<file path="config.mk">
export PLATFORM = ihp-sg13g2
export DESIGN_NAME = vga_draw_arbiter_flat
export DESIGN_NICKNAME = d
export VERILOG_FILES = /design/src/rtl/vga_pkg.sv /design/src/rtl/vga_draw_arbiter_if.sv /design/src/rtl/rr_select.sv /design/src/rtl/vga_draw_arbiter.sv /design/src/flat_wrapper.sv
export SDC_FILE = /design/constraint.sdc
export NUM_CORES = 1
export LEC_CHECK = 0
export ABC_CLOCK_PERIOD_IN_PS = 3200
export BUFFER_PORTS_ARGS = -buffer_cell sg13g2_buf_2
export CAP_MARGIN = 20
export CORE_UTILIZATION = 30
export DETAILED_ROUTE_END_ITERATION = 8
export PLACE_DENSITY_LB_ADDON = 0.08
export SYNTH_ARGS = -nofsm -noshare
export SYNTH_HDL_FRONTEND = slang
export SYNTH_HIERARCHICAL = 1
export SYNTH_SLANG_ARGS = --single-unit
</file>
<file path="constraint.sdc">
create_clock -name clk -period 3.2 [get_ports clk]
set_input_delay 0.32 -clock clk [delete_from_list [all_inputs] [get_ports clk]]
set_output_delay 0.32 -clock clk [all_outputs]
set_load 0.01 [all_outputs]
</file>
<file path="src/rtl/vga_pkg.sv">
// Shared types and helpers for the VGA draw arbiter slice.
package vga_pkg;

  localparam int unsigned X_W_DEF = 8;
  localparam int unsigned Y_W_DEF = 7;
  localparam int unsigned C_W_DEF = 3;

  // S_ prefix keeps the state names clear of the PACE parameter.
  typedef enum logic [1:0] {
    S_IDLE,
    S_PLOT,
    S_PACE
  } state_t;

  // ceil(log2(v)), never less than 1 so it can size a vector directly
  function automatic int unsigned clog2_min1(input int unsigned v);
    int unsigned r;
    r = 0;
    for (int unsigned i = 0; i < 32; i++) begin
      if ((64'd1 << i) < 64'(v)) r = i + 1;
    end
    return (r == 0) ? 1 : r;
  endfunction

endpackage

</file>
<file path="src/rtl/vga_draw_arbiter_if.sv">
// Channel-side and VGA-side signals of the draw arbiter.
interface vga_draw_arbiter_if
  import vga_pkg::*;
#(
  parameter int unsigned NUM_CH = 4,
  parameter int unsigned X_W    = X_W_DEF,
  parameter int unsigned Y_W    = Y_W_DEF,
  parameter int unsigned C_W    = C_W_DEF
);
  logic [NUM_CH-1:0]     ch_req;
  logic [NUM_CH*X_W-1:0] ch_x;
  logic [NUM_CH*Y_W-1:0] ch_y;
  logic [NUM_CH*C_W-1:0] ch_color;
  logic                  vga_busy;
  logic [NUM_CH-1:0]     ch_ack;
  logic [NUM_CH-1:0]     ch_grant;
  logic [X_W-1:0]        x_out;
  logic [Y_W-1:0]        y_out;
  logic [C_W-1:0]        color_out;
  logic                  plot;

  modport master (
    output ch_req, ch_x, ch_y, ch_color, vga_busy,
    input  ch_ack, ch_grant, x_out, y_out, color_out, plot
  );

  modport slave (
    input  ch_req, ch_x, ch_y, ch_color, vga_busy,
    output ch_ack, ch_grant, x_out, y_out, color_out, plot
  );
endinterface

</file>
<file path="src/rtl/rr_select.sv">
// Circular first-requester picker starting at ptr; ptr=0 gives fixed priority.
module rr_select
  import vga_pkg::*;
#(
  parameter int unsigned NUM_CH = 4,
  parameter int unsigned PTR_W  = clog2_min1(NUM_CH)
) (
  input  logic [NUM_CH-1:0] req,
  input  logic [PTR_W-1:0]  ptr,
  output logic [NUM_CH-1:0] gnt,
  output logic              valid
);

  // walk from ptr around the ring, first asserted request wins
  always_comb begin
    int unsigned idx;
    gnt   = '0;
    valid = 1'b0;
    idx   = 0;
    for (int unsigned k = 0; k < NUM_CH; k++) begin
      idx = (32'(ptr) + k) % NUM_CH;
      if (!valid && req[idx]) begin
        gnt[idx] = 1'b1;
        valid    = 1'b1;
      end
    end
  end

endmodule

</file>
<file path="src/rtl/vga_draw_arbiter.sv">
// Shares the single VGA pixel port among NUM_CH drawing engines.
module vga_draw_arbiter
  import vga_pkg::*;
#(
  parameter int unsigned NUM_CH    = 4,
  parameter int unsigned X_W       = X_W_DEF,
  parameter int unsigned Y_W       = Y_W_DEF,
  parameter int unsigned C_W       = C_W_DEF,
  parameter int unsigned PACE      = 100,
  parameter int unsigned PRIO_MODE = 1,
  parameter int unsigned MAX_BURST = 0
) (
  input logic               clk,
  input logic               reset,
  vga_draw_arbiter_if.slave bus
);

  localparam int unsigned PTR_W   = clog2_min1(NUM_CH);
  localparam int unsigned PACE_W  = clog2_min1(PACE + 1);
  localparam int unsigned BURST_W = clog2_min1(MAX_BURST + 1);

  state_t              state_q, state_nx;
  logic [NUM_CH-1:0]   grant_q, grant_nx;
  logic [PTR_W-1:0]    owner_q, owner_nx;
  logic [PTR_W-1:0]    ptr_q, ptr_nx;
  logic [PACE_W-1:0]   pace_q, pace_nx;
  logic [BURST_W-1:0]  burst_q, burst_nx;
  logic [NUM_CH-1:0]   ack_q, ack_nx;
  logic                plot_q, plot_nx;
  logic [X_W-1:0]      x_q, x_nx;
  logic [Y_W-1:0]      y_q, y_nx;
  logic [C_W-1:0]      c_q, c_nx;

  logic [PTR_W-1:0]    sel_ptr;
  logic [NUM_CH-1:0]   sel_gnt;
  logic                sel_valid;
  logic [PTR_W-1:0]    sel_idx;
  logic                burst_done;
  logic                do_release;

  assign sel_ptr    = (PRIO_MODE == 0) ? '0 : ptr_q;
  assign burst_done = (MAX_BURST != 0) && (burst_q == BURST_W'(MAX_BURST));

  rr_select #(
    .NUM_CH (NUM_CH),
    .PTR_W  (PTR_W)
  ) u_sel (
    .req   (bus.ch_req),
    .ptr   (sel_ptr),
    .gnt   (sel_gnt),
    .valid (sel_valid)
  );

  // one-hot winner to index, kept so the owner's data slice is a plain part-select
  always_comb begin
    sel_idx = '0;
    for (int unsigned i = 0; i < NUM_CH; i++) begin
      if (sel_gnt[i]) sel_idx = PTR_W'(i);
    end
  end

  // next-state, pacing, burst accounting and registered pixel outputs
  always_comb begin
    state_nx   = state_q;
    grant_nx   = grant_q;
    owner_nx   = owner_q;
    ptr_nx     = ptr_q;
    pace_nx    = pace_q;
    burst_nx   = burst_q;
    ack_nx     = '0;
    plot_nx    = 1'b0;
    x_nx       = x_q;
    y_nx       = y_q;
    c_nx       = c_q;
    do_release = 1'b0;

    case (state_q)
      S_IDLE: begin
        if (sel_valid) begin
          grant_nx = sel_gnt;
          owner_nx = sel_idx;
          burst_nx = '0;
          state_nx = S_PLOT;
        end
      end
      S_PLOT: begin
        // a forced release with PACE=0 lands here one cycle after the last pixel
        if (!bus.ch_req[owner_q] || burst_done) begin
          do_release = 1'b1;
        end else if (!bus.vga_busy) begin
          x_nx            = bus.ch_x[32'(owner_q) * X_W +: X_W];
          y_nx            = bus.ch_y[32'(owner_q) * Y_W +: Y_W];
          c_nx            = bus.ch_color[32'(owner_q) * C_W +: C_W];
          plot_nx         = 1'b1;
          ack_nx[owner_q] = 1'b1;
          if (burst_q != '1) burst_nx = burst_q + 1'b1;
          if (PACE != 0) begin
            state_nx = S_PACE;
            pace_nx  = PACE_W'(PACE - 1);
          end
        end
      end
      S_PACE: begin
        if (pace_q == '0) begin
          if (burst_done) do_release = 1'b1;
          else            state_nx   = S_PLOT;
        end else begin
          pace_nx = pace_q - 1'b1;
        end
      end
      default: state_nx = S_IDLE;
    endcase

    if (do_release) begin
      grant_nx = '0;
      state_nx = S_IDLE;
      ptr_nx   = (owner_q == PTR_W'(NUM_CH - 1)) ? '0 : owner_q + 1'b1;
    end
  end

  // state and output registers, cleared asynchronously
  always_ff @(posedge clk or posedge reset) begin
    if (reset) begin
      state_q <= S_IDLE;
      grant_q <= '0;
      owner_q <= '0;
      ptr_q   <= '0;
      pace_q  <= '0;
      burst_q <= '0;
      ack_q   <= '0;
      plot_q  <= 1'b0;
      x_q     <= '0;
      y_q     <= '0;
      c_q     <= '0;
    end else begin
      state_q <= state_nx;
      grant_q <= grant_nx;
      owner_q <= owner_nx;
      ptr_q   <= ptr_nx;
      pace_q  <= pace_nx;
      burst_q <= burst_nx;
      ack_q   <= ack_nx;
      plot_q  <= plot_nx;
      x_q     <= x_nx;
      y_q     <= y_nx;
      c_q     <= c_nx;
    end
  end

  assign bus.ch_grant  = grant_q;
  assign bus.ch_ack    = ack_q;
  assign bus.plot      = plot_q;
  assign bus.x_out     = x_q;
  assign bus.y_out     = y_q;
  assign bus.color_out = c_q;

endmodule

</file>
<file path="src/flat_wrapper.sv">
// flat-port wrapper written by rule: the top's interface ports become plain ports
module vga_draw_arbiter_flat import vga_pkg::*;
#(
  parameter int unsigned NUM_CH    = 4,
  parameter int unsigned X_W       = X_W_DEF,
  parameter int unsigned Y_W       = Y_W_DEF,
  parameter int unsigned C_W       = C_W_DEF,
  parameter int unsigned PACE      = 100,
  parameter int unsigned PRIO_MODE = 1,
  parameter int unsigned MAX_BURST = 0
)
  (clk, reset, bus_ch_req, bus_ch_x, bus_ch_y, bus_ch_color, bus_vga_busy, bus_ch_ack, bus_ch_grant, bus_x_out, bus_y_out, bus_color_out, bus_plot);
  vga_draw_arbiter_if #(.NUM_CH(NUM_CH), .X_W(X_W), .Y_W(Y_W), .C_W(C_W)) bus_i ();
  input logic clk;
  input logic reset;
  input wire logic [$bits(bus_i.ch_req)-1:0] bus_ch_req;
  input wire logic [$bits(bus_i.ch_x)-1:0] bus_ch_x;
  input wire logic [$bits(bus_i.ch_y)-1:0] bus_ch_y;
  input wire logic [$bits(bus_i.ch_color)-1:0] bus_ch_color;
  input wire logic [$bits(bus_i.vga_busy)-1:0] bus_vga_busy;
  output wire logic [$bits(bus_i.ch_ack)-1:0] bus_ch_ack;
  output wire logic [$bits(bus_i.ch_grant)-1:0] bus_ch_grant;
  output wire logic [$bits(bus_i.x_out)-1:0] bus_x_out;
  output wire logic [$bits(bus_i.y_out)-1:0] bus_y_out;
  output wire logic [$bits(bus_i.color_out)-1:0] bus_color_out;
  output wire logic [$bits(bus_i.plot)-1:0] bus_plot;
  assign bus_i.ch_req = bus_ch_req;
  assign bus_i.ch_x = bus_ch_x;
  assign bus_i.ch_y = bus_ch_y;
  assign bus_i.ch_color = bus_ch_color;
  assign bus_i.vga_busy = bus_vga_busy;
  assign bus_ch_ack = bus_i.ch_ack;
  assign bus_ch_grant = bus_i.ch_grant;
  assign bus_x_out = bus_i.x_out;
  assign bus_y_out = bus_i.y_out;
  assign bus_color_out = bus_i.color_out;
  assign bus_plot = bus_i.plot;
  vga_draw_arbiter #(.NUM_CH(NUM_CH), .X_W(X_W), .Y_W(Y_W), .C_W(C_W), .PACE(PACE), .PRIO_MODE(PRIO_MODE), .MAX_BURST(MAX_BURST)) u_core (.clk(clk), .reset(reset), .bus(bus_i));
endmodule
</file>
<file path="ihp-sg13g2_excerpts/config.mk">
# Excerpt of ihp-sg13g2/config.mk
# A value set with ?= is a default, which the design's own settings replace.
export DONT_USE_CELLS += \
sg13g2_lgcp_1 \
sg13g2_sighold \
sg13g2_slgcp_1 \
sg13g2_dfrbp_2
export IO_PLACER_V ?= Metal2
export IO_PLACER_H ?= Metal3
export CORE_MARGIN ?= 17.5
export PLACE_DENSITY ?= 0.65
export MIN_ROUTING_LAYER    ?= Metal2
export MAX_ROUTING_LAYER    ?= Metal5
</file>
<file path="ihp-sg13g2_excerpts/tech.lef">
# Excerpt of ihp-sg13g2/lef/sg13g2_tech.lef
LAYER Metal2
  TYPE ROUTING ;
  DIRECTION VERTICAL ;
  PITCH 0.48 ;
  WIDTH 0.20 ;
END Metal2
LAYER Metal3
  TYPE ROUTING ;
  DIRECTION HORIZONTAL ;
  PITCH 0.42 ;
  WIDTH 0.20 ;
END Metal3
LAYER Metal4
  TYPE ROUTING ;
  DIRECTION VERTICAL ;
  PITCH 0.48 ;
  WIDTH 0.20 ;
END Metal4
LAYER Metal5
  TYPE ROUTING ;
  DIRECTION HORIZONTAL ;
  PITCH 0.42 ;
  WIDTH 0.20 ;
END Metal5
# Excerpt of ihp-sg13g2/lef/sg13g2_stdcell.lef
SITE CoreSite
  CLASS CORE ;
  SIZE 0.48 BY 3.78 ;
END CoreSite
</file>
<file path="ihp-sg13g2_excerpts/setRC.tcl">
# Excerpt of ihp-sg13g2/setRC.tcl
# kohm/um and pF/um, for estimates until the routed wires are extracted.
set_layer_rc -layer Metal2 -resistance 2.53519E-03 -capacitance 1.69121E-04
set_layer_rc -layer Metal3 -resistance 1.54329E-03 -capacitance 1.82832E-04
set_layer_rc -layer Metal4 -resistance 6.31424E-04 -capacitance 1.66454E-04
set_layer_rc -layer Metal5 -resistance 6.84051E-04 -capacitance 8.57431E-05
set_wire_rc -signal -resistance 2.07259E-03 -capacitance 1.73072E-04
set_wire_rc -clock -resistance 2.48603E-03 -capacitance 1.44812E-04
</file>
<file path="ihp-sg13g2_excerpts/cells.lib">
/* Excerpt of the cell library that the flow read, with its values unchanged. Cells: for some kinds
   of gate, the type with the most instances after synthesis of run 1. Some cells of the worst setup
   path after synthesis of run 1 are included. Delay tables are given for some arcs of that path.
   Where several tables fit an arc's edges, the slowest sets its delay; tables that set no delay on
   this path are left out. Other cells, attributes and tables are omitted. */
/* ihp-sg13g2/lib/sg13g2_stdcell_typ_1p20V_25C.lib */
library (sg13g2_stdcell_typ_1p20V_25C) {
  delay_model : table_lookup;
  capacitive_load_unit (1,pf);
  leakage_power_unit : "1pW";
  time_unit : "1ns";
  voltage_unit : "1V";
  nom_temperature : 25;
  nom_voltage : 1.2;
  operating_conditions (sg13g2_stdcell_typ_1p20V_25C) {
    process : 1;
    temperature : 25;
    voltage : 1.2;
  }
  lu_table_template (TIMING_DELAY_7x7ds1) {
    variable_1 : input_net_transition;
    variable_2 : total_output_net_capacitance;
  }
  cell (sg13g2_buf_2) {
    area : 9.072;
    pin (X) {
      direction : "output";
      function : "A";
      timing () {
        related_pin : "A";
        timing_sense : positive_unate;
        timing_type : combinational;
        cell_rise (TIMING_DELAY_7x7ds1) {
          index_1 ("0.0186, 0.0966, 0.174, 0.3294, 0.6408, 1.263, 2.5074");
          index_2 ("0.001, 0.0468, 0.078, 0.1296, 0.216, 0.36, 0.6");
          values ( \
            "0.0560683, 0.126202, 0.169967, 0.241918, 0.362315, 0.562233, 0.895548", \
            "0.0935084, 0.164723, 0.20844, 0.280341, 0.400506, 0.601202, 0.934418", \
            "0.117733, 0.190429, 0.234213, 0.306203, 0.42641, 0.626761, 0.960431", \
            "0.152792, 0.229717, 0.272788, 0.344359, 0.46425, 0.664215, 0.997503", \
            "0.200937, 0.287749, 0.330368, 0.401223, 0.520785, 0.719891, 1.05289", \
            "0.26609, 0.368462, 0.411913, 0.48229, 0.601108, 0.800279, 1.13212", \
            "0.354724, 0.48041, 0.528316, 0.600564, 0.719995, 0.917843, 1.24889" \
          );
        }
      }
    }
    pin (A) {
      direction : "input";
      capacitance : 0.00261926;
    }
  }
  cell (sg13g2_dfrbpq_1) {
    area : 48.9888;
    cell_leakage_power : 510.516;
    pin (Q) {
      direction : "output";
      function : "IQ";
      timing () {
        related_pin : "CLK";
        timing_sense : non_unate;
        timing_type : rising_edge;
        cell_rise (TIMING_DELAY_7x7ds1) {
          index_1 ("0.0186, 0.0966, 0.174, 0.3294, 0.6408, 1.263, 2.5074");
          index_2 ("0.001, 0.0234, 0.039, 0.0648, 0.108, 0.18, 0.3");
          values ( \
            "0.156312, 0.221556, 0.264872, 0.336742, 0.456284, 0.655461, 0.98727", \
            "0.193883, 0.259702, 0.303134, 0.374646, 0.494267, 0.693571, 1.02603", \
            "0.219552, 0.28525, 0.328671, 0.400172, 0.519756, 0.718981, 1.05283", \
            "0.258003, 0.323679, 0.367198, 0.438686, 0.558207, 0.75734, 1.0894", \
            "0.313349, 0.378983, 0.422406, 0.494019, 0.613563, 0.812697, 1.14462", \
            "0.389671, 0.455303, 0.498808, 0.570266, 0.689911, 0.889149, 1.22102", \
            "0.492522, 0.55849, 0.601935, 0.673454, 0.793027, 0.992345, 1.32417" \
          );
        }
      }
    }
    pin (CLK) {
      direction : "input";
      capacitance : 0.00276968;
    }
    pin (D) {
      direction : "input";
      capacitance : 0.00141962;
    }
    pin (RESET_B) {
      direction : "input";
      capacitance : 0.00508666;
    }
    ff (IQ,IQN) {
      clear : "RESET_B'";
      clocked_on : "CLK";
      next_state : "D";
    }
  }
  cell (sg13g2_mux2_1) {
    area : 18.144;
    cell_leakage_power : 246.339;
    pin (X) {
      direction : "output";
      function : "(!S*A0)+(S*A1)";
    }
    pin (A0) {
      direction : "input";
      capacitance : 0.00278055;
    }
    pin (A1) {
      direction : "input";
      capacitance : 0.00288461;
    }
    pin (S) {
      direction : "input";
      capacitance : 0.00505031;
    }
  }
  cell (sg13g2_mux4_1) {
    area : 38.1024;
    pin (X) {
      direction : "output";
      function : "(A0*(!S0*!S1))+(A1*(S0*!S1))+(A2*(!S0*S1))+(A3*(S0*S1))";
      timing () {
        related_pin : "S0";
        timing_sense : negative_unate;
        timing_type : combinational;
        when : "(A2 * !A3 * S1)";
        cell_fall (TIMING_DELAY_7x7ds1) {
          index_1 ("0.0186, 0.0966, 0.174, 0.3294, 0.6408, 1.263, 2.5074");
          index_2 ("0.001, 0.0234, 0.039, 0.0648, 0.108, 0.18, 0.3");
          values ( \
            "0.194835, 0.275779, 0.316005, 0.376246, 0.473544, 0.633285, 0.898353", \
            "0.234428, 0.315231, 0.355565, 0.416041, 0.513167, 0.672991, 0.938279", \
            "0.259685, 0.3404, 0.380296, 0.440952, 0.538142, 0.697789, 0.963171", \
            "0.296848, 0.377372, 0.417106, 0.477745, 0.574825, 0.734406, 0.999884", \
            "0.352369, 0.433161, 0.472763, 0.533236, 0.630368, 0.789764, 1.05485", \
            "0.432988, 0.514317, 0.554269, 0.61458, 0.711835, 0.871289, 1.13639", \
            "0.545097, 0.628162, 0.66899, 0.729649, 0.827378, 0.987331, 1.25271" \
          );
        }
      }
    }
    pin (A0) {
      direction : "input";
      capacitance : 0.0027824;
    }
    pin (A1) {
      direction : "input";
      capacitance : 0.00275974;
    }
    pin (A2) {
      direction : "input";
      capacitance : 0.00278105;
    }
    pin (A3) {
      direction : "input";
      capacitance : 0.00284281;
    }
    pin (S0) {
      direction : "input";
      capacitance : 0.00824878;
    }
    pin (S1) {
      direction : "input";
      capacitance : 0.00501805;
    }
  }
  cell (sg13g2_nor2_1) {
    area : 7.2576;
    cell_leakage_power : 82.9235;
    pin (Y) {
      direction : "output";
      function : "!(A+B)";
    }
    pin (A) {
      direction : "input";
      capacitance : 0.00304068;
    }
    pin (B) {
      direction : "input";
      capacitance : 0.00291906;
    }
  }
  cell (sg13g2_o21ai_1) {
    area : 9.072;
    cell_leakage_power : 126.64;
    pin (Y) {
      direction : "output";
      function : "!((A1+A2)*B1)";
    }
    pin (A1) {
      direction : "input";
      capacitance : 0.00337155;
    }
    pin (A2) {
      direction : "input";
      capacitance : 0.0033406;
    }
    pin (B1) {
      direction : "input";
      capacitance : 0.00320963;
    }
  }
}
</file>
; ---- Use of the excerpt's cells after synthesis of run 1
[synth_cells_by_type]
columns = lib_cell, count, total_area_um2
row1 = dfrbpq_1, 40, 1959.6
row2 = mux2_1, 24, 435.5
row3 = mux4_1, 19, 723.9
row4 = o21ai_1, 18, 163.3
row5 = nor2_1, 13, 94.3
row6 = buf_2, 2, 18.1
row7 = types not in the excerpt (26), 76, 762.0
row8 = total, 192, 4156.8

; ---- Worst setup path after synthesis of run 1, arc by arc
; Ideal clock, no wire load.
[synth_launch]
kind = register to register
launch_clock_arrival_ns = 0.0000
[synth_path_arcs]
columns = lib_cell, pins, edge_in_out, input_transition_ns, fanout, output_load_pF, arc_delay_ns, t_out_ns
row1 = dfrbpq_1, CLK -> Q, rise -> rise, 0.0000, 1, 0.0027, 0.1522, 0.1522
row2 = buf_2, A -> X, rise -> rise, 0.0235, 6, 0.0257, 0.0963, 0.2485
row3 = buf_1, A -> X, rise -> rise, 0.0631, 10, 0.0697, 0.2637, 0.5122
row4 = mux4_1, S0 -> X, rise -> fall, 0.2904, 1, 0.0027, 0.2938, 0.8060
row5 = mux2_1, A0 -> X, fall -> fall, 0.0426, 1, 0.0014, 0.1084, 0.9143
[synth_capture]
t_arrival_ns = 0.9143
required_ns = 3.0781
setup_slack_ns = 2.1638

==> reports/qor.txt, run 1 <==
Tcrit/Tclk final: 51.6%
hold slack: 0.285 ns
Initial Util: 31.3%
P&R area growth vs syn: 26.8%
Leakage Power: 0.527 uW
Vias/cell: 5.95
tapcell count: 0
setup repair after global routing missed its margin: false
Hold/Removal Path Class: input port to flop
Die Area: 23300 um^2
Resized cells post-CTS: 0
WP data required: 3.31 ns
WL final: 9870 um
worst r2r src: u_core/owner_q[1]
Root Buffer: buf_4
I/O pins: 106
Hold Crit Depth: 3
number of nets still failing antenna checks after routing: 0
worst vdd ir: 0.00175 V
Post-CTS Setup Repair Bufs: 0
Hold Startpoint: bus_vga_busy
Syn Nets: 271
DRC violations left: 0
Arr. time, crit path: 1.77 ns
sequential share of the synthesized area: 47.1%
gpl congestion: 0.579
initial antenna violation count: 0
max-fanout violation count: 0
total power: 1010 uW
clk slew on worst S/H paths: 0.05 ns
mapped cell area: 4160 um^2
antenna cells: 0
Rel. slew slack: 86.3%
Worst-Skew Late Latency: 0.23 ns
Slowest cell on crit path: dfrbpq_1
Mean Syn Cell Area: 21.6 um^2
Setup violations, final: 0
max-cap viol count: 0
FMAX: 605 MHz
wire length per cell: 31.3 um
clock tree buffer depth: 2
total grt overflow: 0
DIE HEIGHT: 153 um
CP startpoint kind: flop
vias: 1873
reg2reg end: u_core/bus.y_out[3]
gate count after technology mapping: 192
Cell Rows: 30
core area: 13300 um^2
number of buffers created by CTS: 9
Synth area leaders: dfrbpq_1 47%, mux4_1 17%, mux2_1 10%, o21ai_1 3.9%, nor2_1 2.3%
largest area contributor in the netlist: dfrbpq_1
Sink Count: 40
CTS tree: done
top-area cell type share of the netlist area: 47.1%
library cells used by synthesis: 32
status: finished, final reports clean
most used cell, CP: buf_1
Slew Limit Fails: 0
DP Wirelength: 8120 um
worst reg2reg setup slack: 1.55 ns
top_reg_cell synth: dfrbpq_1
vias in the first global route: 2117
reg2reg path depth: 6
first-pass GRT wire length: 14900 um
WS Path Type: flop to flop
Final Critical Period: 1.65 ns
CP max FO: 7
largest net degree at the start of global routing: 9
die width: 153 um
Seq cells post-synth: 40
setup TNS: 0 ns
I/O Buffers: 105
violation count after the first detailed-routing iteration: 68
CTS Hold Bufs: 0
drt first pass iters: 4
nets@finish: 396
hold worst-path end: u_core/state_q[0]
Worst path max stage delay: 0.34 ns
CP endpoint kind: flop
CP Cell Sequence: mux4_1 -> nand3b_1 -> buf_1 -> buf_1 -> buf_1 -> mux2_1
Worst-Margin Slew: 0.343 ns
Global Route Usage Sum: 5.87%
share of layout cells above drive strength 1: 38.1%
Hold Fails Final Rpt: 0
Final Util: 39.7%
power per cell area: 191 nW/um^2
final setup skew: 0.00701 ns
synth warn: 5
H-tree levels: 3
[cell usage after synthesis, types with 2 or more instances]
library cell   n
dfrbpq_1      40
mux2_1        24
mux4_1        19
o21ai_1       18
nor2_1        13
inv_1         11
nor2b_1        8
a21oi_1        7
nand2b_1       6
nand3_1        5
and4_1         4
buf_1          4
nor3_1         4
nand3b_1       3
nor2_2         3
nor4_1         3
a21o_1         2
and3_1         2
buf_2          2
buf_4          2
[layout make-up]
type / count / area, um^2
clock buffer: 9 / 131
multi-input combinational: 132 / 2040
sequential: 40 / 1960
fill: 843 / 8010
inverter: 11 / 59.9
timing repair buffer: 123 / 1080
[critical path, delay by kind of cell, from the launching register on]
| family | cells | cell delay [ns] |
|---|---|---|
| AND/OR/NAND/NOR | 1 | 0.09 |
| multiplexers | 2 | 0.43 |
| buffers and inverters | 3 | 0.68 |
| flip-flops | 1 | 0.34 |
[sequential cells by signal, indices dropped and copies added, names as in the netlist]
name	flops
u_core/ptr_q	2
u_core/bus.color_out	3
u_core/pace_q	7
u_core/bus.ch_ack	4
u_core/state_q	2
u_core/bus.ch_grant	4
u_core/bus.plot	1
u_core/bus.y_out	7
u_core/bus.x_out	8
u_core/owner_q	2
[metrics by stage]
| step | instance area, um^2 | worst slack, ns | std cells |
|---|---|---|---|
| after floorplan | 4160 | 1.98 | 192 |
| after global placement | 5140 | 1.47 | 306 |
| after detailed placement | 5140 | 1.42 | 306 |
| after CTS | 5270 | 1.53 | 315 |
| after global routing | 5270 | 1.41 | 315 |
| final | 5270 | 1.55 | 315 |
[how the worst max path moves through the flow]
| stage | slack, ns | endpoint | cells after the start | from |
|---|---|---|---|---|
| final | 1.55 | u_core/bus.y_out[3] | 6 | u_core/owner_q[1] |
| after global routing | 1.41 | u_core/bus.color_out[1] | 6 | u_core/owner_q[1] |
| after CTS | 1.53 | u_core/bus.y_out[3] | 6 | u_core/owner_q[1] |
| after detailed placement | 1.42 | u_core/bus.y_out[1] | 7 | bus_ch_req[3] |
| after global placement | 1.47 | u_core/bus.y_out[2] | 7 | bus_ch_req[3] |
| after floorplan | 1.98 | u_core/bus.ch_ack[0] | 1 | reset |
[where the power goes]
group	total (uW)	internal [uW]	switching (uW)
Combinational	118	72.8	44.9
Clock	217	103	114
Sequential	674	669	4.55
[per-layer routing]
| metal | vias to the layer above | share of wire [%] | wire length (um) | global-route usage [%] |
|---|---|---|---|---|
| Metal1 | 1014 | - | - | - |
| Metal2 | 842 | 54 | 5310 | 14.6 |
| Metal3 | 17 | 45 | 4460 | 9.46 |
| Metal4 | 0 | 1.0 | 101 | 0 |
| Metal5 | - | 0 | 0 | 0 |
[cells by family after synthesis]
family,count (synthesis),share of synthesized area [%]
flip-flops,40,47.1
AND/OR/NAND/NOR,58,13.7
AO/OA/AOI/OAI,30,7.03
multiplexers,43,27.9
buffers and inverters,20,3.84
XOR/XNOR,1,0.349
[cells in the final DEF (no fill, tap or decap), drive strengths merged]
cell type | netlist | layout
a21o | 2 | 2
a22oi | 1 | 1
and3 | 3 | 3
nor3 | 5 | 5
o21ai | 18 | 18
dfrbpq | 40 | 40
nand3b | 3 | 3
nor2b | 8 | 8
nand2 | 1 | 1
inv | 11 | 11
nand2b | 6 | 6
or2 | 1 | 1
xnor2 | 1 | 1
buf | 9 | 132
or3 | 1 | 1
mux4 | 19 | 19
nor4 | 3 | 3
and4 | 4 | 4
and2 | 1 | 1
a221oi | 1 | 1
nand3 | 5 | 5
or4 | 1 | 1
mux2 | 24 | 24
a21oi | 8 | 8
nor2 | 16 | 16
(Power assumes the default switching activity.)
==> run 2, diff against run 1 <==
- ABC_CLOCK_PERIOD_IN_PS: 3200 -> 1480
- clock period: 3.2 -> 1.48 ns (I/O delays scaled with it)
==> reports/qor.txt, run 2 (synthesis results as in run 1) <==
status: finished, final reports clean
CP startpoint: u_core/owner_q[1]
WP buf/inv: 1 (-2)
Arr. time, crit path: 1.32 ns (-0.45 ns)
Worst-Skew Late Latency: 0.22 ns (about the same)
I/O Buffers: 105 (unchanged)
CP endpoint kind: flop
CP max FO: 8 (+1)
worst reg2reg setup slack: 0.27 ns (-1.28 ns)
Tcrit/Tclk final: 81.9% (+30 points)
Cell Rows: 30 (unchanged)
WS Path Type: flop to flop
Hold Startpoint: bus_ch_req[0]
DP Wirelength: 8200 um (+0.99%)
Clock Power Share: 21.2% (-0.3 points)
vias in the first global route: 2158 (+1.9%)
initial antenna violation count: 0 (unchanged)
final setup skew: 0.00319 ns (-0.00382 ns)
Initial Util: 31.3% (unchanged)
total grt overflow: 0 (unchanged)
number of buffers created by CTS: 9 (unchanged)
number of nets still failing antenna checks after routing: 0 (unchanged)
Root Buffer: buf_4
setup TNS: 0 ns (unchanged)
Net Switching: 343 uW (+110%)
Hold Fails Final Rpt: 0 (unchanged)
most frequent cells in the layout: 107 x buf_2, 40 x dfrbpq_1, 24 x mux2_1
CTS Hold Bufs: 0 (unchanged)
fin cells: 317 (+0.63%)
worst r2r src: u_core/owner_q[1]
Hold Crit Depth: 2 (-1)
first-pass GRT wire length: 15000 um (+0.72%)
nets@finish: 398 (+0.51%)
CP startpoint kind: flop
Sw Share: 15.8% (-0.39 points)
setup repair after global routing missed its margin: false
I/O pins: 106 (unchanged)
WL final: 9790 um (-0.84%)
CP Cell Sequence: buf_1 -> mux4_1 -> mux2_1
core area: 13300 um^2 (unchanged)
Worst-Margin Slew: 0.355 ns (+0.0117 ns)
FMAX: 825 MHz (+36%)
Worst path max stage delay: 0.35 ns (about the same)
max-cap viol count: 0 (unchanged)
Rel. slew slack: 85.8% (-0.46 points)
Slew Limit Fails: 0 (unchanged)
gpl congestion: 0.573 (-1.1%)
wire length per cell: 30.9 um (-1.5%)
hold worst-path end: u_core/bus.ch_ack[0]
CTS tree: done
placed cells: 308 (+0.65%)
Setup violations, final: 0 (unchanged)
Vias/cell: 5.88 (-1.1%)
reg2reg path depth: 3 (-3)
vias: 1865 (-0.43%)
drt first pass iters: 4 (unchanged)
tapcell count: 0 (unchanged)
WP data required: 1.59 ns (-1.72 ns)
max reg flops: 8 (unchanged)
share of layout cells above drive strength 1: 38.5% (+0.39 points)
DRC violations left: 0 (unchanged)
Int Power: 1830 uW (+120%)
Leakage Power: 0.522 uW (-0.91%)
max-fanout violation count: 0 (unchanged)
power per cell area: 411 nW/um^2 (+110%)
worst vdd ir: 0.00464 V (+170%)
hold slack: 0.116 ns (-0.169 ns)
violation count after the first detailed-routing iteration: 89 (+31%)
H-tree levels: 3 (unchanged)
Final Critical Period: 1.21 ns (-0.440 ns)
Sink Count: 40 (unchanged)
clk slew on worst S/H paths: 0.04 ns (about the same)
Post-CTS Setup Repair Bufs: 0 (unchanged)
Hold/Removal Path Class: input port to flop
Die Area: 23300 um^2 (unchanged)
antenna cells: 0 (unchanged)
DIE HEIGHT: 153 um (unchanged)
Slowest cell on crit path: buf_1
largest net degree at the start of global routing: 9 (unchanged)
P&R area growth vs syn: 27.2%
commonest non-fill, non-tap cell in the layout: buf_2
sequential share of power: 67.1% (+0.3 points)
Global Route Usage Sum: 5.82% (-0.047 points)
Resized cells post-CTS: 0 (unchanged)
combinational power share: 11.7% (about the same)
CP delay by family, top: multiplexers
die width: 153 um (unchanged)
reg2reg end: u_core/bus.x_out[7]
clock tree buffer depth: 2 (unchanged)
-- run 2: cell types whose count changed in the layout (fill, tap and decap cells not counted) --
cell,change
buf_2,+2
-- run 2: routing by layer --
metal	GRT usage (%)	up-vias	wire (um)
Metal4	0	0	30
Metal1	-	1015	-
Metal3	9.47	10	4360
Metal5	0	-	0
Metal2	14.4	840	5400
-- run 2: worst reg2reg max path, stage delays in order, from the launching register on --
cell and delay, ns:
dfrbpq_1 0.29, buf_1 0.35, mux4_1 0.33, mux2_1 0.12
-- run 2: metrics by stage --
| stage | setup slack, ns | power, uW | cell area (um^2) | util [%] |
|---|---|---|---|---|
| finish | 0.268 | 2170 | 5290 | 39.8 |
| global route | 0.154 | 2250 | 5290 | 39.8 |
| CTS | 0.241 | 2190 | 5290 | 39.8 |
| detailed placement | 0.222 | 1730 | 5160 | 38.8 |
| global placement | 0.216 | 1730 | 5160 | 38.8 |
| floorplan | 0.428 | 1630 | 4160 | - |
-- run 2: area by class of cell --
type | count | area [um^2]
clock buffers | 9 | 131
fillers | 860 | 7990
inverters | 11 | 59.9
multi-input cells | 132 | 2040
flip-flops and latches | 40 | 1960
repair buffers | 125 | 1100
-- run 2: how the worst max path moves through the flow --
stage	endpoint	slack, ns	depth (start not counted)
6_report	u_core/bus.x_out[7]	0.27	3
2_1_floorplan	u_core/bus.ch_ack[0]	0.43	1
5_1_grt	u_core/bus.y_out[1]	0.15	4
3_3_place_gp	u_core/bus.ch_grant[1]	0.22	8
4_1_cts	u_core/bus.color_out[1]	0.24	4
3_5_place_dp	u_core/bus.ch_grant[0]	0.22	8
-- run 2: power groups by stage --
stage | sequential (uW) | clock [uW] | combinational (uW)
2_1_floorplan | 1470 | 0 | 158
4_1_cts | 1460 | 477 | 257
3_3_place_gp | 1470 | 0 | 255
3_5_place_dp | 1470 | 0 | 256
6_report | 1460 | 461 | 254
5_1_grt | 1460 | 515 | 275
==> run 3, diff against run 2 <==
- ABC_CLOCK_PERIOD_IN_PS: 1480 -> 1100
- clock period: 1.48 -> 1.1 ns (I/O delays scaled with it)
==> reports/qor.txt, run 3 (synthesis results as in run 1) <==
DRC violations left: 0 (unchanged)
DP Wirelength: 8300 um (+1.2%)
Global Route Usage Sum: 5.84% (+0.021 points)
status: finished, final reports clean
clock tree buffer depth: 2 (unchanged)
first-pass GRT wire length: 14900 um (-0.67%)
share of layout cells above drive strength 1: 41.3% (+2.8 points)
nets@finish: 415 (+4.3%)
max-fanout violation count: 0 (unchanged)
H-tree levels: 3 (unchanged)
Leakage Power: 0.514 uW (-1.5%)
Vias/cell: 5.90 (+0.25%)
Metal3 Wirelength: 4400 um (+1.1%)
number of buffers created by CTS: 9 (unchanged)
number of nets still failing antenna checks after routing: 0 (unchanged)
CTS tree: done
vias in the first global route: 2080 (-3.6%)
clk slew on worst S/H paths: 0.04 ns (about the same)
worst vdd ir: 0.00814 V (+76%)
post-route cell area: 5520 um^2 (+4.3%)
drt first pass iters: 4 (unchanged)
final setup margin: 0.0331 ns (-0.235 ns)
commonest non-fill, non-tap cell in the layout: buf_2
wire length on Metal2: 5640 um (+4.4%)
Final Critical Period: 1.07 ns (-0.145 ns)
vias: 1970 (+5.6%)
Cell Rows: 30 (unchanged)
violation count after the first detailed-routing iteration: 77 (-13%)
Rel. slew slack: 89.1% (+3.3 points)
WL final: 10100 um (+3.4%)
Slew Limit Fails: 0 (unchanged)
largest net degree at the start of global routing: 9 (unchanged)
antenna cells: 0 (unchanged)
power per cell area: 535 nW/um^2 (+30%)
worst slack at placement: 0.0280 ns (-0.194 ns)
CP startpoint kind: flop
total grt overflow: 0 (unchanged)
I/O Buffers: 105 (unchanged)
total power: 2950 uW (+36%)
hold slack: 0.0751 ns (-0.0411 ns)
CTS Hold Bufs: 0 (unchanged)
Sink Count: 40 (unchanged)
FMAX: 937 MHz (+14%)
CP endpoint kind: flop
Setup violations, final: 0 (unchanged)
initial antenna violation count: 0 (unchanged)
I/O pins: 106 (unchanged)
tapcell count: 0 (unchanged)
Tcrit/Tclk final: 97.0% (+15 points)
CP max FO: 6 (-2)
Final Util: 41.5% (+1.7 points)
Hold/Removal Path Class: input port to flop
DIE HEIGHT: 153 um (unchanged)
max-cap viol count: 0 (unchanged)
core area: 13300 um^2 (unchanged)
WS Path Type: flop to flop
wire length per cell: 30.3 um (-1.8%)
max reg flops: 8 (unchanged)
final setup skew: 0.00352 ns (+0.000327 ns)
WP data required: 1.21 ns (-0.38 ns)
gpl congestion: 0.578 (+0.91%)
die width: 153 um (unchanged)
Worst-Margin Slew: 0.274 ns (-0.0816 ns)
Arr. time, crit path: 1.18 ns (-0.14 ns)
Worst-Skew Late Latency: 0.23 ns (about the same)
Hold Fails Final Rpt: 0 (unchanged)
Initial Util: 31.3% (unchanged)
WL Metal4: 82 um (+170%)
P&R area growth vs syn: 32.7%
Root Buffer: buf_4
Die Area: 23300 um^2 (unchanged)
most frequent cells in the layout: 112 x buf_2, 40 x dfrbpq_1, 24 x mux2_1
post-place instance area: 5340 um^2 (+3.6%)
==> run 3: cell count changes in the layout (fill, tap and decap cells not counted), sizes merged <==
cell  delta
buf     +17
==> run 3: final timing paths <==
path	start	end	slack (ns)	cells after the start
max	u_core/owner_q[0]	u_core/bus.y_out[2]	0.03	5
min	bus_vga_busy	u_core/state_q[0]	0.08	3
max reg2reg	u_core/owner_q[0]	u_core/bus.y_out[2]	0.03	5
min reg2reg	u_core/bus.color_out[2]	u_core/bus.color_out[2]	0.32	1
max in group asynchronous	reset	u_core/bus.x_out[6]	0.56	3
min in group asynchronous	reset	u_core/bus.y_out[5]	0.25	2
==> run 3: through the flow <==
| step | std cells | setup TNS, ns |
|---|---|---|
| after detailed placement | 323 | 0 |
| after global placement | 323 | 0 |
| after global routing | 334 | -0.0552 |
| after CTS | 332 | 0 |
| final | 334 | 0 |
| after floorplan | 192 | 0 |
==> run 3: where the power goes <==
group          internal [uW]  switching [uW]  total, uW
clock network            300             322        622
registers               1950            7.49       1960
logic                    230             141        371
==> run 3: routing by layer <==
layer   vias up  part of all wire (%)  GRT usage [%]
Metal1     1054                     -              -
Metal2      892                    56           15.1
Metal3       24                    44           8.98
Metal4        0                  0.81              0
Metal5        -                     0              0
==> run 3: timing repair <==
item,in CTS,in global routing
resized for setup,0,6
setup buffers,0,2
setup endpoints to repair,0,25
==> run 3: worst max-delay path: stages, from the launching register on <==
cell	delay, ns
dfrbpq_1	0.21
mux4_1	0.26
nand3b_1	0.06
buf_4	0.11
buf_2	0.13
mux2_1	0.17
==> run 3: area by class of cell <==
cell class | instances | area (um^2)
multi-input cells | 132 | 2060
inverters | 11 | 59.9
flip-flops and latches | 40 | 1960
clock buffers | 9 | 131
repair buffers | 142 | 1310
fillers | 835 | 7760
